$ cat src/rtl/uart_pkg.sv
// Shared UART definitions: TX FSM states, parity selectors, minimum character length.
// No logic; types and constants only.
// Reused by the receiver, so keep it free of TX-only parameters.
package uart_pkg;

  typedef enum logic [2:0] {
    ST_IDLE   = 3'd0,
    ST_START  = 3'd1,
    ST_DATA   = 3'd2,
    ST_PARITY = 3'd3,
    ST_STOP   = 3'd4
  } uart_tx_state_t;

  localparam logic PAR_EVEN = 1'b0;
  localparam logic PAR_ODD  = 1'b1;

  localparam int MIN_DATA_BITS = 5;

endpackage

$ cat src/rtl/uart_sync_fifo.sv
// Synchronous FIFO with level output; pointers carry an extra wrap bit for full detection.
// Latency: a push is visible on pop_data/level the cycle after the write edge.
// Backpressure: pushes while full and pops while empty are ignored.
module uart_sync_fifo #(
  parameter int WIDTH = 8,
  parameter int DEPTH = 4
) (
  input  logic                       clk,
  input  logic                       reset_n,
  input  logic                       push,
  input  logic [WIDTH-1:0]           push_data,
  input  logic                       pop,
  output logic [WIDTH-1:0]           pop_data,
  output logic                       full,
  output logic                       empty,
  output logic [$clog2(DEPTH+1)-1:0] level
);

  localparam int AW = $clog2(DEPTH);

  logic [WIDTH-1:0] mem [DEPTH];
  logic [AW:0]      wr_ptr;
  logic [AW:0]      rd_ptr;
  logic             do_push;
  logic             do_pop;

  assign do_push  = push && !full;
  assign do_pop   = pop && !empty;
  assign empty    = (wr_ptr == rd_ptr);
  assign full     = (wr_ptr[AW] != rd_ptr[AW]) && (wr_ptr[AW-1:0] == rd_ptr[AW-1:0]);
  assign level    = wr_ptr - rd_ptr;
  assign pop_data = mem[rd_ptr[AW-1:0]];

  // Storage array; contents need no reset since the pointers define validity.
  always_ff @(posedge clk) begin
    if (do_push) mem[wr_ptr[AW-1:0]] <= push_data;
  end

  // Read/write pointers.
  always_ff @(posedge clk or negedge reset_n) begin
    if (!reset_n) begin
      wr_ptr <= '0;
      rd_ptr <= '0;
    end else begin
      if (do_push) wr_ptr <= wr_ptr + 1'b1;
      if (do_pop)  rd_ptr <= rd_ptr + 1'b1;
    end
  end

endmodule

$ cat src/rtl/uart_tx_buffered.sv
// Buffered UART transmitter: FIFO feeds a start/data/parity/stop framer with a baud divider.
// Latency: push into an idle empty block -> start bit on the line two edges later.
// Backpressure: wr_ready = !full; frames run back-to-back while the FIFO has words.
module uart_tx_buffered
  import uart_pkg::*;
#(
  parameter int DATA_WIDTH = 8,
  parameter int FIFO_DEPTH = 4,
  parameter int DIV_WIDTH  = 16
) (
  input  logic                              clk,
  input  logic                              reset_n,
  input  logic [DIV_WIDTH-1:0]              baud_div,
  input  logic [$clog2(DATA_WIDTH+1)-1:0]   cfg_data_bits,
  input  logic                              par_en,
  input  logic                              par_type,
  input  logic                              stop2,
  input  logic                              wr_valid,
  input  logic [DATA_WIDTH-1:0]             wr_data,
  output logic                              wr_ready,
  output logic                              ser_data_out,
  output logic                              busy,
  output logic [$clog2(FIFO_DEPTH+1)-1:0]   fifo_level
);

  localparam int BW = $clog2(DATA_WIDTH+1);

  localparam logic [BW-1:0]        MIN_BITS = BW'(MIN_DATA_BITS);
  localparam logic [BW-1:0]        MAX_BITS = BW'(DATA_WIDTH);
  localparam logic [DIV_WIDTH-1:0] MIN_DIV  = DIV_WIDTH'(2);

  uart_tx_state_t          state_q, state_d;
  logic                    fifo_full, fifo_empty, pop;
  logic [DATA_WIDTH-1:0]   head;
  logic [DIV_WIDTH-1:0]    div_eff, div_q, tmr_q;
  logic [BW-1:0]           bits_eff, bits_q, bit_cnt_q;
  logic [DATA_WIDTH-1:0]   data_mask, sh_q;
  logic                    par_calc, par_q, par_en_q, stop2_q;
  logic                    bit_end, last_data, last_stop, line_d;

  assign wr_ready = !fifo_full;

  uart_sync_fifo #(.WIDTH(DATA_WIDTH), .DEPTH(FIFO_DEPTH)) u_fifo (
    .clk       (clk),
    .reset_n   (reset_n),
    .push      (wr_valid),
    .push_data (wr_data),
    .pop       (pop),
    .pop_data  (head),
    .full      (fifo_full),
    .empty     (fifo_empty),
    .level     (fifo_level)
  );

  // Clamp the live configuration and pre-compute parity of the head word for latching at pop.
  always_comb begin
    div_eff   = (baud_div < MIN_DIV) ? MIN_DIV : baud_div;
    bits_eff  = (cfg_data_bits < MIN_BITS) ? MIN_BITS :
                (cfg_data_bits > MAX_BITS) ? MAX_BITS : cfg_data_bits;
    data_mask = ~({DATA_WIDTH{1'b1}} << bits_eff);
    par_calc  = (^(head & data_mask)) ^ (par_type == PAR_ODD);
  end

  assign bit_end   = (tmr_q == div_q - 1'b1);
  assign last_data = (bit_cnt_q == bits_q - 1'b1);
  assign last_stop = (bit_cnt_q == {{(BW-1){1'b0}}, stop2_q});

  // State register.
  always_ff @(posedge clk or negedge reset_n) begin
    if (!reset_n) state_q <= ST_IDLE;
    else          state_q <= state_d;
  end

  // Next state, FIFO pop strobe and the line level for the current state.
  always_comb begin
    state_d = state_q;
    pop     = 1'b0;
    line_d  = 1'b1;
    case (state_q)
      ST_IDLE: begin
        if (!fifo_empty) begin
          state_d = ST_START;
          pop     = 1'b1;
        end
      end
      ST_START: begin
        line_d = 1'b0;
        if (bit_end) state_d = ST_DATA;
      end
      ST_DATA: begin
        line_d = sh_q[0];
        if (bit_end && last_data) state_d = par_en_q ? ST_PARITY : ST_STOP;
      end
      ST_PARITY: begin
        line_d = par_q;
        if (bit_end) state_d = ST_STOP;
      end
      ST_STOP: begin
        if (bit_end && last_stop) begin
          if (!fifo_empty) begin
            state_d = ST_START;
            pop     = 1'b1;
          end else begin
            state_d = ST_IDLE;
          end
        end
      end
      default: state_d = ST_IDLE;
    endcase
  end

  // Frame datapath: config latch at pop, bit timer, bit counter, shifter, registered outputs.
  always_ff @(posedge clk or negedge reset_n) begin
    if (!reset_n) begin
      ser_data_out <= 1'b1;
      busy         <= 1'b0;
      div_q        <= MIN_DIV;
      tmr_q        <= '0;
      bits_q       <= MIN_BITS;
      bit_cnt_q    <= '0;
      sh_q         <= '0;
      par_q        <= 1'b0;
      par_en_q     <= 1'b0;
      stop2_q      <= 1'b0;
    end else begin
      ser_data_out <= line_d;
      busy         <= (state_q != ST_IDLE) || !fifo_empty;
      if (pop) begin
        div_q     <= div_eff;
        bits_q    <= bits_eff;
        par_en_q  <= par_en;
        stop2_q   <= stop2;
        par_q     <= par_calc;
        sh_q      <= head;
        tmr_q     <= '0;
        bit_cnt_q <= '0;
      end else if (state_q != ST_IDLE) begin
        tmr_q <= bit_end ? '0 : tmr_q + 1'b1;
        if (bit_end) begin
          bit_cnt_q <= (state_d != state_q) ? '0 : bit_cnt_q + 1'b1;
          if (state_q == ST_DATA) sh_q <= sh_q >> 1;
        end
      end
    end
  end

endmodule

$ cat config.mk
export PLATFORM = ihp-sg13g2
export DESIGN_NAME = uart_tx_buffered
export DESIGN_NICKNAME = d
export VERILOG_FILES = /design/src/rtl/uart_pkg.sv /design/src/rtl/uart_sync_fifo.sv /design/src/rtl/uart_tx_buffered.sv
export SDC_FILE = /design/constraint.sdc
export NUM_CORES = 1
export LEC_CHECK = 0
export BUFFER_PORTS_ARGS = -buffer_cell sg13g2_buf_2
export CORE_UTILIZATION = 60
export DETAILED_ROUTE_END_ITERATION = 6
export PLACE_DENSITY = 0.81
export SYNTH_ARGS = -nofsm -noshare
export SYNTH_HDL_FRONTEND = slang
export SYNTH_SLANG_ARGS = --single-unit
$ cat constraint.sdc
create_clock -name clk -period 2.2 [get_ports clk]
set_input_delay 0.22 -clock clk [delete_from_list [all_inputs] [get_ports clk]]
set_output_delay 0.22 -clock clk [all_outputs]
set_load 0.1 [all_outputs]
$ cat ihp-sg13g2_excerpts/config.mk
# Excerpt of ihp-sg13g2/config.mk
# A value set with ?= is a default, which the design's own settings replace.
export DONT_USE_CELLS += \
sg13g2_lgcp_1 \
sg13g2_sighold \
sg13g2_slgcp_1 \
sg13g2_dfrbp_2
export IO_PLACER_V ?= Metal2
export IO_PLACER_H ?= Metal3
export CORE_MARGIN ?= 17.5
export PLACE_DENSITY ?= 0.65
export MIN_ROUTING_LAYER    ?= Metal2
export MAX_ROUTING_LAYER    ?= Metal5
$ cat ihp-sg13g2_excerpts/tech.lef
# Excerpt of ihp-sg13g2/lef/sg13g2_tech.lef
LAYER Metal2
  TYPE ROUTING ;
  DIRECTION VERTICAL ;
  PITCH 0.48 ;
  WIDTH 0.20 ;
END Metal2
LAYER Metal3
  TYPE ROUTING ;
  DIRECTION HORIZONTAL ;
  PITCH 0.42 ;
  WIDTH 0.20 ;
END Metal3
LAYER Metal4
  TYPE ROUTING ;
  DIRECTION VERTICAL ;
  PITCH 0.48 ;
  WIDTH 0.20 ;
END Metal4
LAYER Metal5
  TYPE ROUTING ;
  DIRECTION HORIZONTAL ;
  PITCH 0.42 ;
  WIDTH 0.20 ;
END Metal5
# Excerpt of ihp-sg13g2/lef/sg13g2_stdcell.lef
SITE CoreSite
  CLASS CORE ;
  SIZE 0.48 BY 3.78 ;
END CoreSite
$ cat ihp-sg13g2_excerpts/setRC.tcl
# Excerpt of ihp-sg13g2/setRC.tcl
# kohm/um and pF/um, for estimates until the routed wires are extracted.
set_layer_rc -layer Metal2 -resistance 2.53519E-03 -capacitance 1.69121E-04
set_layer_rc -layer Metal3 -resistance 1.54329E-03 -capacitance 1.82832E-04
set_layer_rc -layer Metal4 -resistance 6.31424E-04 -capacitance 1.66454E-04
set_layer_rc -layer Metal5 -resistance 6.84051E-04 -capacitance 8.57431E-05
set_wire_rc -signal -resistance 2.07259E-03 -capacitance 1.73072E-04
set_wire_rc -clock -resistance 2.48603E-03 -capacitance 1.44812E-04
$ cat ihp-sg13g2_excerpts/cells.lib
/* Excerpt of the cell library that the flow read, with its values unchanged. Cells: for some kinds
   of gate, the type with the most instances after synthesis of run 1. It also covers part of the
   worst setup path after layout of run 1. Some of that path's arcs have their delay table, with
   only the index points near the path's slews and loads. Where several tables fit an arc's edges,
   the slowest sets its delay; tables that set no delay on this path are left out. Other cells,
   attributes and tables are omitted. */
/* ihp-sg13g2/lib/sg13g2_stdcell_typ_1p20V_25C.lib */
library (sg13g2_stdcell_typ_1p20V_25C) {
  delay_model : table_lookup;
  capacitive_load_unit (1,pf);
  leakage_power_unit : "1pW";
  time_unit : "1ns";
  voltage_unit : "1V";
  input_threshold_pct_fall : 50;
  input_threshold_pct_rise : 50;
  nom_temperature : 25;
  nom_voltage : 1.2;
  output_threshold_pct_fall : 50;
  output_threshold_pct_rise : 50;
  slew_lower_threshold_pct_fall : 20;
  slew_lower_threshold_pct_rise : 20;
  slew_upper_threshold_pct_fall : 80;
  slew_upper_threshold_pct_rise : 80;
  operating_conditions (sg13g2_stdcell_typ_1p20V_25C) {
    process : 1;
    temperature : 25;
    voltage : 1.2;
  }
  lu_table_template (TIMING_DELAY_7x7ds1) {
    variable_1 : input_net_transition;
    variable_2 : total_output_net_capacitance;
  }
  cell (sg13g2_a21oi_2) {
    area : 14.5152;
    pin (Y) {
      direction : "output";
      function : "!((A1*A2)+B1)";
      max_capacitance : 0.6;
      timing () {
        related_pin : "A1";
        timing_sense : negative_unate;
        timing_type : combinational;
        cell_fall (TIMING_DELAY_7x7ds1) {
          index_1 ("0.0966, 0.174");
          index_2 ("0.001, 0.0468");
          values ( \
            "0.0637239, 0.17566", \
            "0.0806653, 0.212489" \
          );
        }
      }
    }
    pin (A1) {
      direction : "input";
      capacitance : 0.00581304;
    }
    pin (A2) {
      direction : "input";
      capacitance : 0.00608028;
    }
    pin (B1) {
      direction : "input";
      capacitance : 0.00564011;
    }
  }
  cell (sg13g2_and4_1) {
    area : 14.5152;
    pin (X) {
      direction : "output";
      function : "(A*B*C*D)";
      max_capacitance : 0.3;
      timing () {
        related_pin : "D";
        timing_sense : positive_unate;
        timing_type : combinational;
        cell_rise (TIMING_DELAY_7x7ds1) {
          index_1 ("0.0186, 0.0966, 0.174, 0.3294");
          index_2 ("0.001, 0.0234");
          values ( \
            "0.139669, 0.222515", \
            "0.167619, 0.250848", \
            "0.188147, 0.272422", \
            "0.219707, 0.306693" \
          );
        }
      }
    }
    pin (A) {
      direction : "input";
      capacitance : 0.00236977;
    }
    pin (B) {
      direction : "input";
      capacitance : 0.00249579;
    }
    pin (C) {
      direction : "input";
      capacitance : 0.00249119;
    }
    pin (D) {
      direction : "input";
      capacitance : 0.00249915;
    }
  }
  cell (sg13g2_buf_1) {
    area : 7.2576;
    pin (X) {
      direction : "output";
      function : "A";
      max_capacitance : 0.3;
      timing () {
        related_pin : "A";
        timing_sense : positive_unate;
        timing_type : combinational;
        cell_fall (TIMING_DELAY_7x7ds1) {
          index_1 ("0.0186, 0.0966, 0.174");
          index_2 ("0.039, 0.0648, 0.108");
          values ( \
            "0.142774, 0.200168, 0.296146", \
            "0.177085, 0.234525, 0.330515", \
            "0.198522, 0.256115, 0.352066" \
          );
        }
      }
    }
    pin (A) {
      direction : "input";
      capacitance : 0.00226339;
    }
  }
  cell (sg13g2_dfrbpq_1) {
    area : 48.9888;
    cell_leakage_power : 510.516;
    pin (Q) {
      direction : "output";
      function : "IQ";
      max_capacitance : 0.3;
      timing () {
        related_pin : "CLK";
        timing_sense : non_unate;
        timing_type : rising_edge;
        cell_fall (TIMING_DELAY_7x7ds1) {
          index_1 ("0.0186, 0.0966");
          index_2 ("0.001, 0.0234, 0.039, 0.0648");
          values ( \
            "0.154285, 0.209118, 0.243731, 0.300859", \
            "0.191894, 0.246853, 0.281603, 0.338701" \
          );
        }
      }
    }
    pin (CLK) {
      direction : "input";
      capacitance : 0.00276968;
    }
    pin (D) {
      direction : "input";
      capacitance : 0.00141962;
    }
    pin (RESET_B) {
      direction : "input";
      capacitance : 0.00508666;
    }
    ff (IQ,IQN) {
      clear : "RESET_B'";
      clocked_on : "CLK";
      next_state : "D";
    }
  }
  cell (sg13g2_mux2_1) {
    area : 18.144;
    cell_leakage_power : 246.339;
    pin (X) {
      direction : "output";
      function : "(!S*A0)+(S*A1)";
      max_capacitance : 0.3;
      timing () {
        related_pin : "S";
        timing_sense : negative_unate;
        timing_type : combinational;
        when : "(A0 * !A1)";
        cell_rise (TIMING_DELAY_7x7ds1) {
          index_1 ("0.0966, 0.174");
          index_2 ("0.001, 0.0234");
          values ( \
            "0.148863, 0.218209", \
            "0.169573, 0.238893" \
          );
        }
      }
    }
    pin (A0) {
      direction : "input";
      capacitance : 0.00278055;
    }
    pin (A1) {
      direction : "input";
      capacitance : 0.00288461;
    }
    pin (S) {
      direction : "input";
      capacitance : 0.00505031;
    }
  }
  cell (sg13g2_nand4_1) {
    area : 10.8864;
    pin (Y) {
      direction : "output";
      function : "!(A*B*C*D)";
      max_capacitance : 0.3;
      timing () {
        related_pin : "B";
        timing_sense : negative_unate;
        timing_type : combinational;
        cell_fall (TIMING_DELAY_7x7ds1) {
          index_1 ("0.0186, 0.0966");
          index_2 ("0.001, 0.0234");
          values ( \
            "0.0712232, 0.249198", \
            "0.0971045, 0.281225" \
          );
        }
      }
    }
    pin (A) {
      direction : "input";
      capacitance : 0.00287103;
    }
    pin (B) {
      direction : "input";
      capacitance : 0.00301034;
    }
    pin (C) {
      direction : "input";
      capacitance : 0.00302907;
    }
    pin (D) {
      direction : "input";
      capacitance : 0.00299934;
    }
  }
  cell (sg13g2_nor4_2) {
    area : 21.7728;
    pin (Y) {
      direction : "output";
      function : "!(A+B+C+D)";
      max_capacitance : 0.6;
      timing () {
        related_pin : "A";
        timing_sense : negative_unate;
        timing_type : combinational;
        cell_rise (TIMING_DELAY_7x7ds1) {
          index_1 ("0.0966, 0.174");
          index_2 ("0.001, 0.0468, 0.078");
          values ( \
            "0.13666, 0.41212, 0.597162", \
            "0.153314, 0.431654, 0.616906" \
          );
        }
      }
    }
    pin (A) {
      direction : "input";
      capacitance : 0.00575888;
    }
    pin (B) {
      direction : "input";
      capacitance : 0.00571716;
    }
    pin (C) {
      direction : "input";
      capacitance : 0.00567206;
    }
    pin (D) {
      direction : "input";
      capacitance : 0.00553397;
    }
  }
  cell (sg13g2_xnor2_1) {
    area : 14.5152;
    cell_leakage_power : 194.767;
    pin (Y) {
      direction : "output";
      function : "!(A^B)";
      max_capacitance : 0.3;
    }
    pin (A) {
      direction : "input";
      capacitance : 0.00562179;
    }
    pin (B) {
      direction : "input";
      capacitance : 0.00508831;
    }
  }
}
== Cells and area after synthesis of run 1, for the excerpt's cell types ==
{| class="wikitable"
|+ Cells by type
! library cell !! count !! area (um^2)
|-
| dfrbpq_1 || 94 || 4,604.9
|-
| mux2_1 || 70 || 1,270.1
|-
| xnor2_1 || 30 || 435.5
|-
| buf_1 || 15 || 108.9
|-
| and4_1 || 5 || 72.6
|-
| nand4_1 || 5 || 54.4
|-
| nor4_2 || 2 || 43.5
|-
| a21oi_2 || 1 || 14.5
|-
| other types (25) || 240 || 2,598.0
|-
| total || 462 || 9,202.4
|}

== Cell delays on the worst setup path of the routed design of run 1 ==
Extracted parasitics: loads include the wires, and delays are computed at the effective capacitance, not at the whole load.

* Path kind: reg2reg
* Launch clock arrival: 0.3361 ns

{| class="wikitable"
|+ Arc by arc
! library cell !! pins !! edge in and out !! wire delay to the input (ns) !! slew at the input (ns) !! load capacitance (pF) !! arc delay (ns) !! output arrival (ns)
|-
| dfrbpq_1 || CLK->Q || rise->fall || 0.0000 || 0.0362 || 0.0350 || 0.2432 || 0.5793
|-
| nor4_2 || A->Y || fall->rise || 0.0004 || 0.1125 || 0.0065 || 0.1733 || 0.7530
|-
| and4_1 || D->X || rise->rise || 0.0000 || 0.1232 || 0.0103 || 0.2093 || 0.9623
|-
| buf_1 || A->X || rise->rise || 0.0001 || 0.0661 || 0.0214 || 0.1301 || 1.0925
|-
| nand4_1 || B->Y || rise->fall || 0.0001 || 0.0948 || 0.0055 || 0.1337 || 1.2263
|-
| a22oi_1 || A2->Y || fall->rise || 0.0001 || 0.1103 || 0.0037 || 0.1110 || 1.3374
|-
| and4_1 || D->X || rise->rise || 0.0000 || 0.0715 || 0.0207 || 0.2316 || 1.5690
|-
| buf_1 || A->X || rise->rise || 0.0003 || 0.1075 || 0.0298 || 0.1700 || 1.7392
|-
| a21oi_2 || A1->Y || rise->fall || 0.0002 || 0.1274 || 0.0185 || 0.1161 || 1.8556
|-
| buf_1 || A->X || fall->fall || 0.0003 || 0.0925 || 0.0509 || 0.2012 || 2.0570
|-
| mux2_1 || S->X || fall->rise || 0.0006 || 0.1619 || 0.0039 || 0.1753 || 2.2330
|}

* Arrival time: 2.2330 ns
* Required time: 2.4218 ns
* Slack: 0.1888 ns

==> results of run 1 <==
[cells by family after synthesis]
| family | after synthesis |
|---|---|
| AO/OA/AOI/OAI | 45 |
| XOR/XNOR | 51 |
| buffers and inverters | 44 |
| flip-flops | 94 |
| multiplexers | 78 |
| other | 1 |
| AND/OR/NAND/NOR | 149 |
[power by group]
part	switching, uW	internal [uW]
Sequential	408	3310
Combinational	1250	1240
Clock	419	552
[metrics by stage]
| stage | area [um2] | hold WS, ns |
|---|---|---|
| 2_1_floorplan | 9430 | 0.263 |
| 3_3_place_gp | 9620 | 0.276 |
| 3_5_place_dp | 9620 | 0.281 |
| 4_1_cts | 10000 | 0.0338 |
| 5_1_grt | 10000 | 0.0310 |
| 6_report | 10000 | 0.0498 |
[cell usage in the layout (no fill, tap or decap), drive strengths merged, types with 10 or more instances in the layout]
master | Yosys | routed
a21oi | 12 | 12
buf | 33 | 83
dfrbpq | 94 | 94
inv | 11 | 13
mux2 | 70 | 70
nand2 | 27 | 27
nand2b | 12 | 12
nand3 | 17 | 17
nor2 | 24 | 24
nor2b | 14 | 14
nor3 | 10 | 10
o21ai | 25 | 25
tiehi | 1 | 32
xnor2 | 30 | 30
xor2 | 21 | 21
[how the worst max path moves through the flow]
stage	to	start	slack, ns
2_1_floorplan	tmr_q[15]	u_fifo.wr_ptr[0]	0.03
3_3_place_gp	div_q[15]	div_q[5]	0.27
3_5_place_dp	div_q[12]	div_q[5]	0.21
4_1_cts	div_q[12]	div_q[5]	0.18
5_1_grt	sh_q[6]	div_q[5]	0.02
6_report	sh_q[5]	div_q[5]	0.19
[area by class of cell]
class / count / area [um2] / share of cell area [%]
flip-flops and latches: 94 / 4600 / 46.0
inverters: 11 / 59.9 / 0.598
repair buffers: 66 / 557 / 5.56
tie cells: 32 / 232 / 2.32
multi-input cells: 323 / 4160 / 41.6
clock buffers: 17 / 392 / 3.91
clock inverters: 2 / 10.9 / 0.109
[worst max-delay path, delay by kind of cell (launching register included)]
kind / cells / cell delay (ns)
simple gates: 4 / 0.74
mux: 1 / 0.18
compound gates: 2 / 0.23
buf+inv: 3 / 0.50
flops: 1 / 0.24
[registers in the layout, indices dropped and copies added (netlist names)]
signal         count
busy               1
stop2_q            1
par_en_q           1
ser_data_out       1
u_fifo.rd_ptr      3
bit_cnt_q          4
par_q              1
state_q            3
bits_q             4
u_fifo.mem        32
div_q             16
tmr_q             16
sh_q               8
u_fifo.wr_ptr      3
[what timing repair did]
item,CTS,global route
gates resized for setup,0,1
setup buffers,0,0
endpoints found under the setup margin,0,6
[metal layers]
metal,global-route usage (%),vias to the layer above
Metal1,-,1820
Metal2,22.3,1547
Metal3,11.2,85
Metal4,0.321,0
Metal5,0,-
==> results.cfg, run 1 <==
[outcome]
status = complete, but fails checks
violations = fanout limit

[flow_run]
max_cap_violations = 0

[clock_network]
cts_sinks = 94
numCtsBuffers = 17
cts_tree = built
cts.clk_slew.worst_paths_ns = 0.04
clock_latency_ns = 0.34
cts_root_buffer = buf_4
ctsHoldBuffers = 0
cts.path.max_buffers = 2
cts.htree.levels = 4

[place]
place.gp.congestion = 0.472
dp_cells = 526
io_buffers = 39
pre_cts_ws_ns = 0.212
dp_hpwl_um = 11000

[worst_setup_path]
start_kind = flip-flop
reg2reg_from = div_q[5]
critPathArrivalTime_ns = 2.23
cp_cell_sequence = nor4_2, and4_1, buf_1, nand4_1, a22oi_1, and4_1, buf_1, a21oi_2, buf_1, mux2_1
path_common_cell = buf_1
slowest_stage = dfrbpq_1
worst-path-max-fanout = 8
reg2reg_to = sh_q[5]
end_kind = flip-flop
worstRegToRegCells = 10
max_stage_delay_ns = 0.24
crit_type = flip-flop to flip-flop
r2r_slack_ns = 0.19
cp.required_ns = 2.42

[drt]
drc = 0
ant_nets = 0
wl_per_cell_um = 26.6
wl_metal4_um = 527
viasPerCell = 6.33
top_layer = Metal4
dr.first_iter.drc_count = 265
wl_metal2_um = 8360
dr_wl_metal3_um = 5600
vias = 3452
routed_wl_um = 14500
first_pass_iters = 4

[worst_hold_path]
whs_endpoint = div_q[4]
min_path_cells = 3
hold_path.class = primary input to flip-flop
hp-start = baud_div[4]

[synth]
synth_compound_area_share_pct = 4.71
synth_top_area_share_pct = 50.0
synthXorXnorAreaFrac_pct = 8.04
synth_cells = 462
synthFlopType = dfrbpq_1
synth_seq_cells = 94
synthMuxAreaShare_pct = 17.1
synthSimpleGateAreaFrac_pct = 15.3
netlist_area_um2 = 9200
synthTopCellsByCount = 94 x dfrbpq_1, 70 x mux2_1, 30 x xnor2_1, 27 x nand2_1, 25 x o21ai_1
synth_comb_area_leader = multiplexers
yosys_warnings = 1
yosys-top-cells-area = dfrbpq_1 50%, mux2_1 14%, xnor2_1 4.7%, mux4_1 3.3%, xor2_1 3.3%
syn-mean-instance-area_um2 = 19.9
synth_most_common_cell = dfrbpq_1
ys_seq_area_share_pct = 50.0
yosys.area.top_type = dfrbpq_1
yosysUniqueCellTypes = 33

[sta]
setup_violations = 0
fin_crit_sh_pct = 91.4
drv_fanout = 1
fin_ws_ns = 0.189
drv_slew = 0
period_needed_ns = 2.01
rsz0062_at_grt = no
timing.slew.headroom_pct = 86.5
tightestPinTransition_ns = 0.337
tns_ns = 0
finalHoldViolations = 0
finalClockSkew_ns = 0.00732
max_freq_ghz = 0.497

[global_route]
antenna_found_initial = 0
grt_first_pass_wirelength_um = 23700
grt_pass1_vias = 3708
overflow = 0
grt_usage_pct = 8.11
grt_start_max_net_pins = 17

[die]
io_pins = 40
die_y_um = 159
coreArea_um2 = 14900
dieArea_um2 = 25200
rows = 32
start_util_pct = 61.7
taps = 0
die_width_um = 159

[pwr]
p_per_area_nw_per_um2 = 716
finalPower_uw = 7180
power_leakage_uw = 0.371
ir_drop_mv = 19.3

[final_layout]
fillers = 679
syn_to_final_growth_pct = 8.89
postLayoutCoreUtil_pct = 67.2
nNetsFinal = 579
num_antenna_cells = 0
final_cells = 545
drive_above_1_share_pct = 11.9
No activity file was read; power rests on OpenSTA's default activity.
==> inputs of run 2 (changes only) <==
CORE_ASPECT_RATIO = 1.1   (was default)
SYNTH_HIERARCHICAL = 1   (was default)
==> results.cfg, run 2 <==
[outcome]
status = complete, but fails checks
violations = fanout limit

[synth]
synth_top_area_share_pct = 50.4
synth_seq_cells = 94
yosysUniqueCellTypes = 38
synth_most_common_cell = dfrbpq_1
yosys-top-cells-area = dfrbpq_1 50%, mux2_1 14%, xnor2_1 5.7%, mux4_1 3.3%, o21ai_1 2.8%
yosys_warnings = 4
synthFlopType = dfrbpq_1
yosys.area.top_type = dfrbpq_1
netlist_area_um2 = 9130
synth_cells = 465
syn-mean-instance-area_um2 = 19.6
synthTopCellsByCount = 94 x dfrbpq_1, 68 x mux2_1, 36 x xnor2_1, 30 x nand2_1, 29 x nor2_1
ys_seq_area_share_pct = 50.4

[worst_hold_path]
hold_path.class = primary input to flip-flop
hp-start = baud_div[0]
whs_endpoint = div_q[0]
min_path_cells = 3

[place]
dp_hpwl_um = 11500
io_buffers = 39
pre_cts_ws_ns = 0.0897
place.gp.congestion = 0.485
placedInstanceArea_um2 = 9810

[final_layout]
regArea_um2 = 4600
multi_input_area_um2 = 4220
syn_to_final_growth_pct = 12.4
drive_above_1_share_pct = 13.2
fillers = 658
layout_commonest_cell = dfrbpq_1
num_antenna_cells = 0
nNetsFinal = 608
final_cell_mix = 94 x dfrbpq_1, 68 x mux2_1, 43 x buf_2, 36 x xnor2_1, 32 x tiehi
largest_register_ffs = 32
fin_area_um2 = 10300

[sta]
tns_ns = 0
max_freq_ghz = 0.499
finalClockSkew_ns = 0.0132
drv_fanout = 1
drv_slew = 0
setup_violations = 0
rsz0062_at_grt = no
timing.slew.headroom_pct = 70.0
fin_ws_ns = 0.196
tightestPinTransition_ns = 0.753
fin_crit_sh_pct = 91.1
period_needed_ns = 2.00
finalHoldViolations = 0

[drt]
vias = 3597
wl_metal2_um = 8360
ant_nets = 0
wl_metal4_um = 577
dr_wl_metal3_um = 5700
drc = 0
viasPerCell = 6.27
dr.first_iter.drc_count = 243
top_layer = Metal4
first_pass_iters = 4
wl_per_cell_um = 25.5
routed_wl_um = 14600

[clock_network]
cts_tree = built
cts.htree.levels = 4
cts_root_buffer = buf_4
clock_latency_ns = 0.34
numCtsBuffers = 17
ctsHoldBuffers = 0
cts.clk_slew.worst_paths_ns = 0.04
cts.path.max_buffers = 2
cts_sinks = 94

[global_route]
grt_first_pass_wirelength_um = 24200
grt_usage_pct = 8.41
grt_pass1_vias = 3780
overflow = 0
grt_start_max_net_pins = 17
antenna_found_initial = 0

[die]
taps = 0
coreArea_um2 = 14600
die_width_um = 153
dieArea_um2 = 25100
rows = 33
io_pins = 40
start_util_pct = 62.5
die_y_um = 164

[worst_setup_path]
worstRegToRegCells = 9
end_kind = flip-flop
reg2reg_from = div_q[5]
reg2reg_to = tmr_q[14]
r2r_slack_ns = 0.20
worst-path-max-fanout = 8
crit_type = flip-flop to flip-flop
start_kind = flip-flop
cp.required_ns = 2.42
critPathArrivalTime_ns = 2.22

[flow_run]
max_cap_violations = 0

[pwr]
power_leakage_uw = 0.336
ir_drop_mv = 12.4
p_per_area_nw_per_um2 = 684
[run 2: cell type report]
| cell class | instances | share of cell area (%) |
|---|---|---|
| clock buffers | 17 | 3.82 |
| multi-input cells | 331 | 41.2 |
| tie cells | 32 | 2.26 |
| inverters | 24 | 1.27 |
| flip-flops and latches | 94 | 44.9 |
| repair buffers | 74 | 6.47 |
| clock inverters | 2 | 0.106 |
[run 2: cells by family after synthesis]
logic type | after synthesis | share of synthesized area [%]
mux | 77 | 17.1
xor+xnor | 48 | 7.63
buf+inv | 39 | 3.32
other cells | 1 | 0.0795
simple gates | 163 | 16.8
flops | 94 | 50.4
compound gates | 43 | 4.65
[run 2: how the worst max path moves through the flow]
stage / startpoint / endpoint / cells past startpoint
final: div_q[5] / tmr_q[14] / 9
after global routing: div_q[5] / tmr_q[6] / 9
after CTS: div_q[5] / sh_q[6] / 9
after detailed placement: div_q[5] / sh_q[4] / 9
after global placement: div_q[5] / sh_q[3] / 9
after floorplan: div_q[5] / u_fifo/rd_ptr[2] / 11
[run 2: timing repair]
action | CTS | global route
setup buffers | 0 | 4
gates resized for setup | 0 | 2
setup endpoints to repair | 0 | 17
[run 2: report_power, final]
group          internal, uW  switching (uW)
registers              3260             360
clock network           551             412
logic                  1200            1240
[run 2: worst max-delay path, stage by stage, from the launching register on]
cell and delay [ns]:
dfrbpq_1 0.23, or4_2 0.30, or4_1 0.21, nor4_2 0.12, mux2_1 0.22, nor4_2 0.18, nand3_1 0.22, nand2_2 0.16
buf_1 0.17, nor2_1 0.07
[run 2: through the flow]
stage / utilization, % / instances / hold WS [ns] / power, uW
2_1_floorplan: - / 496 / 0.263 / 5530
3_3_place_gp: 67.2 / 551 / 0.277 / 5990
3_5_place_dp: 67.2 / 551 / 0.284 / 6080
4_1_cts: 69.9 / 570 / 0.0474 / 7060
5_1_grt: 70.2 / 574 / 0.0277 / 7410
6_report: 70.2 / 574 / 0.0573 / 7020
[run 2: routing by layer]
metal   vias to the layer above  global-route usage, %
Metal1                     1909                      -
Metal2                     1596                   23.9
Metal3                       92                   11.5
Metal4                        0                      0
Metal5                        -                      0
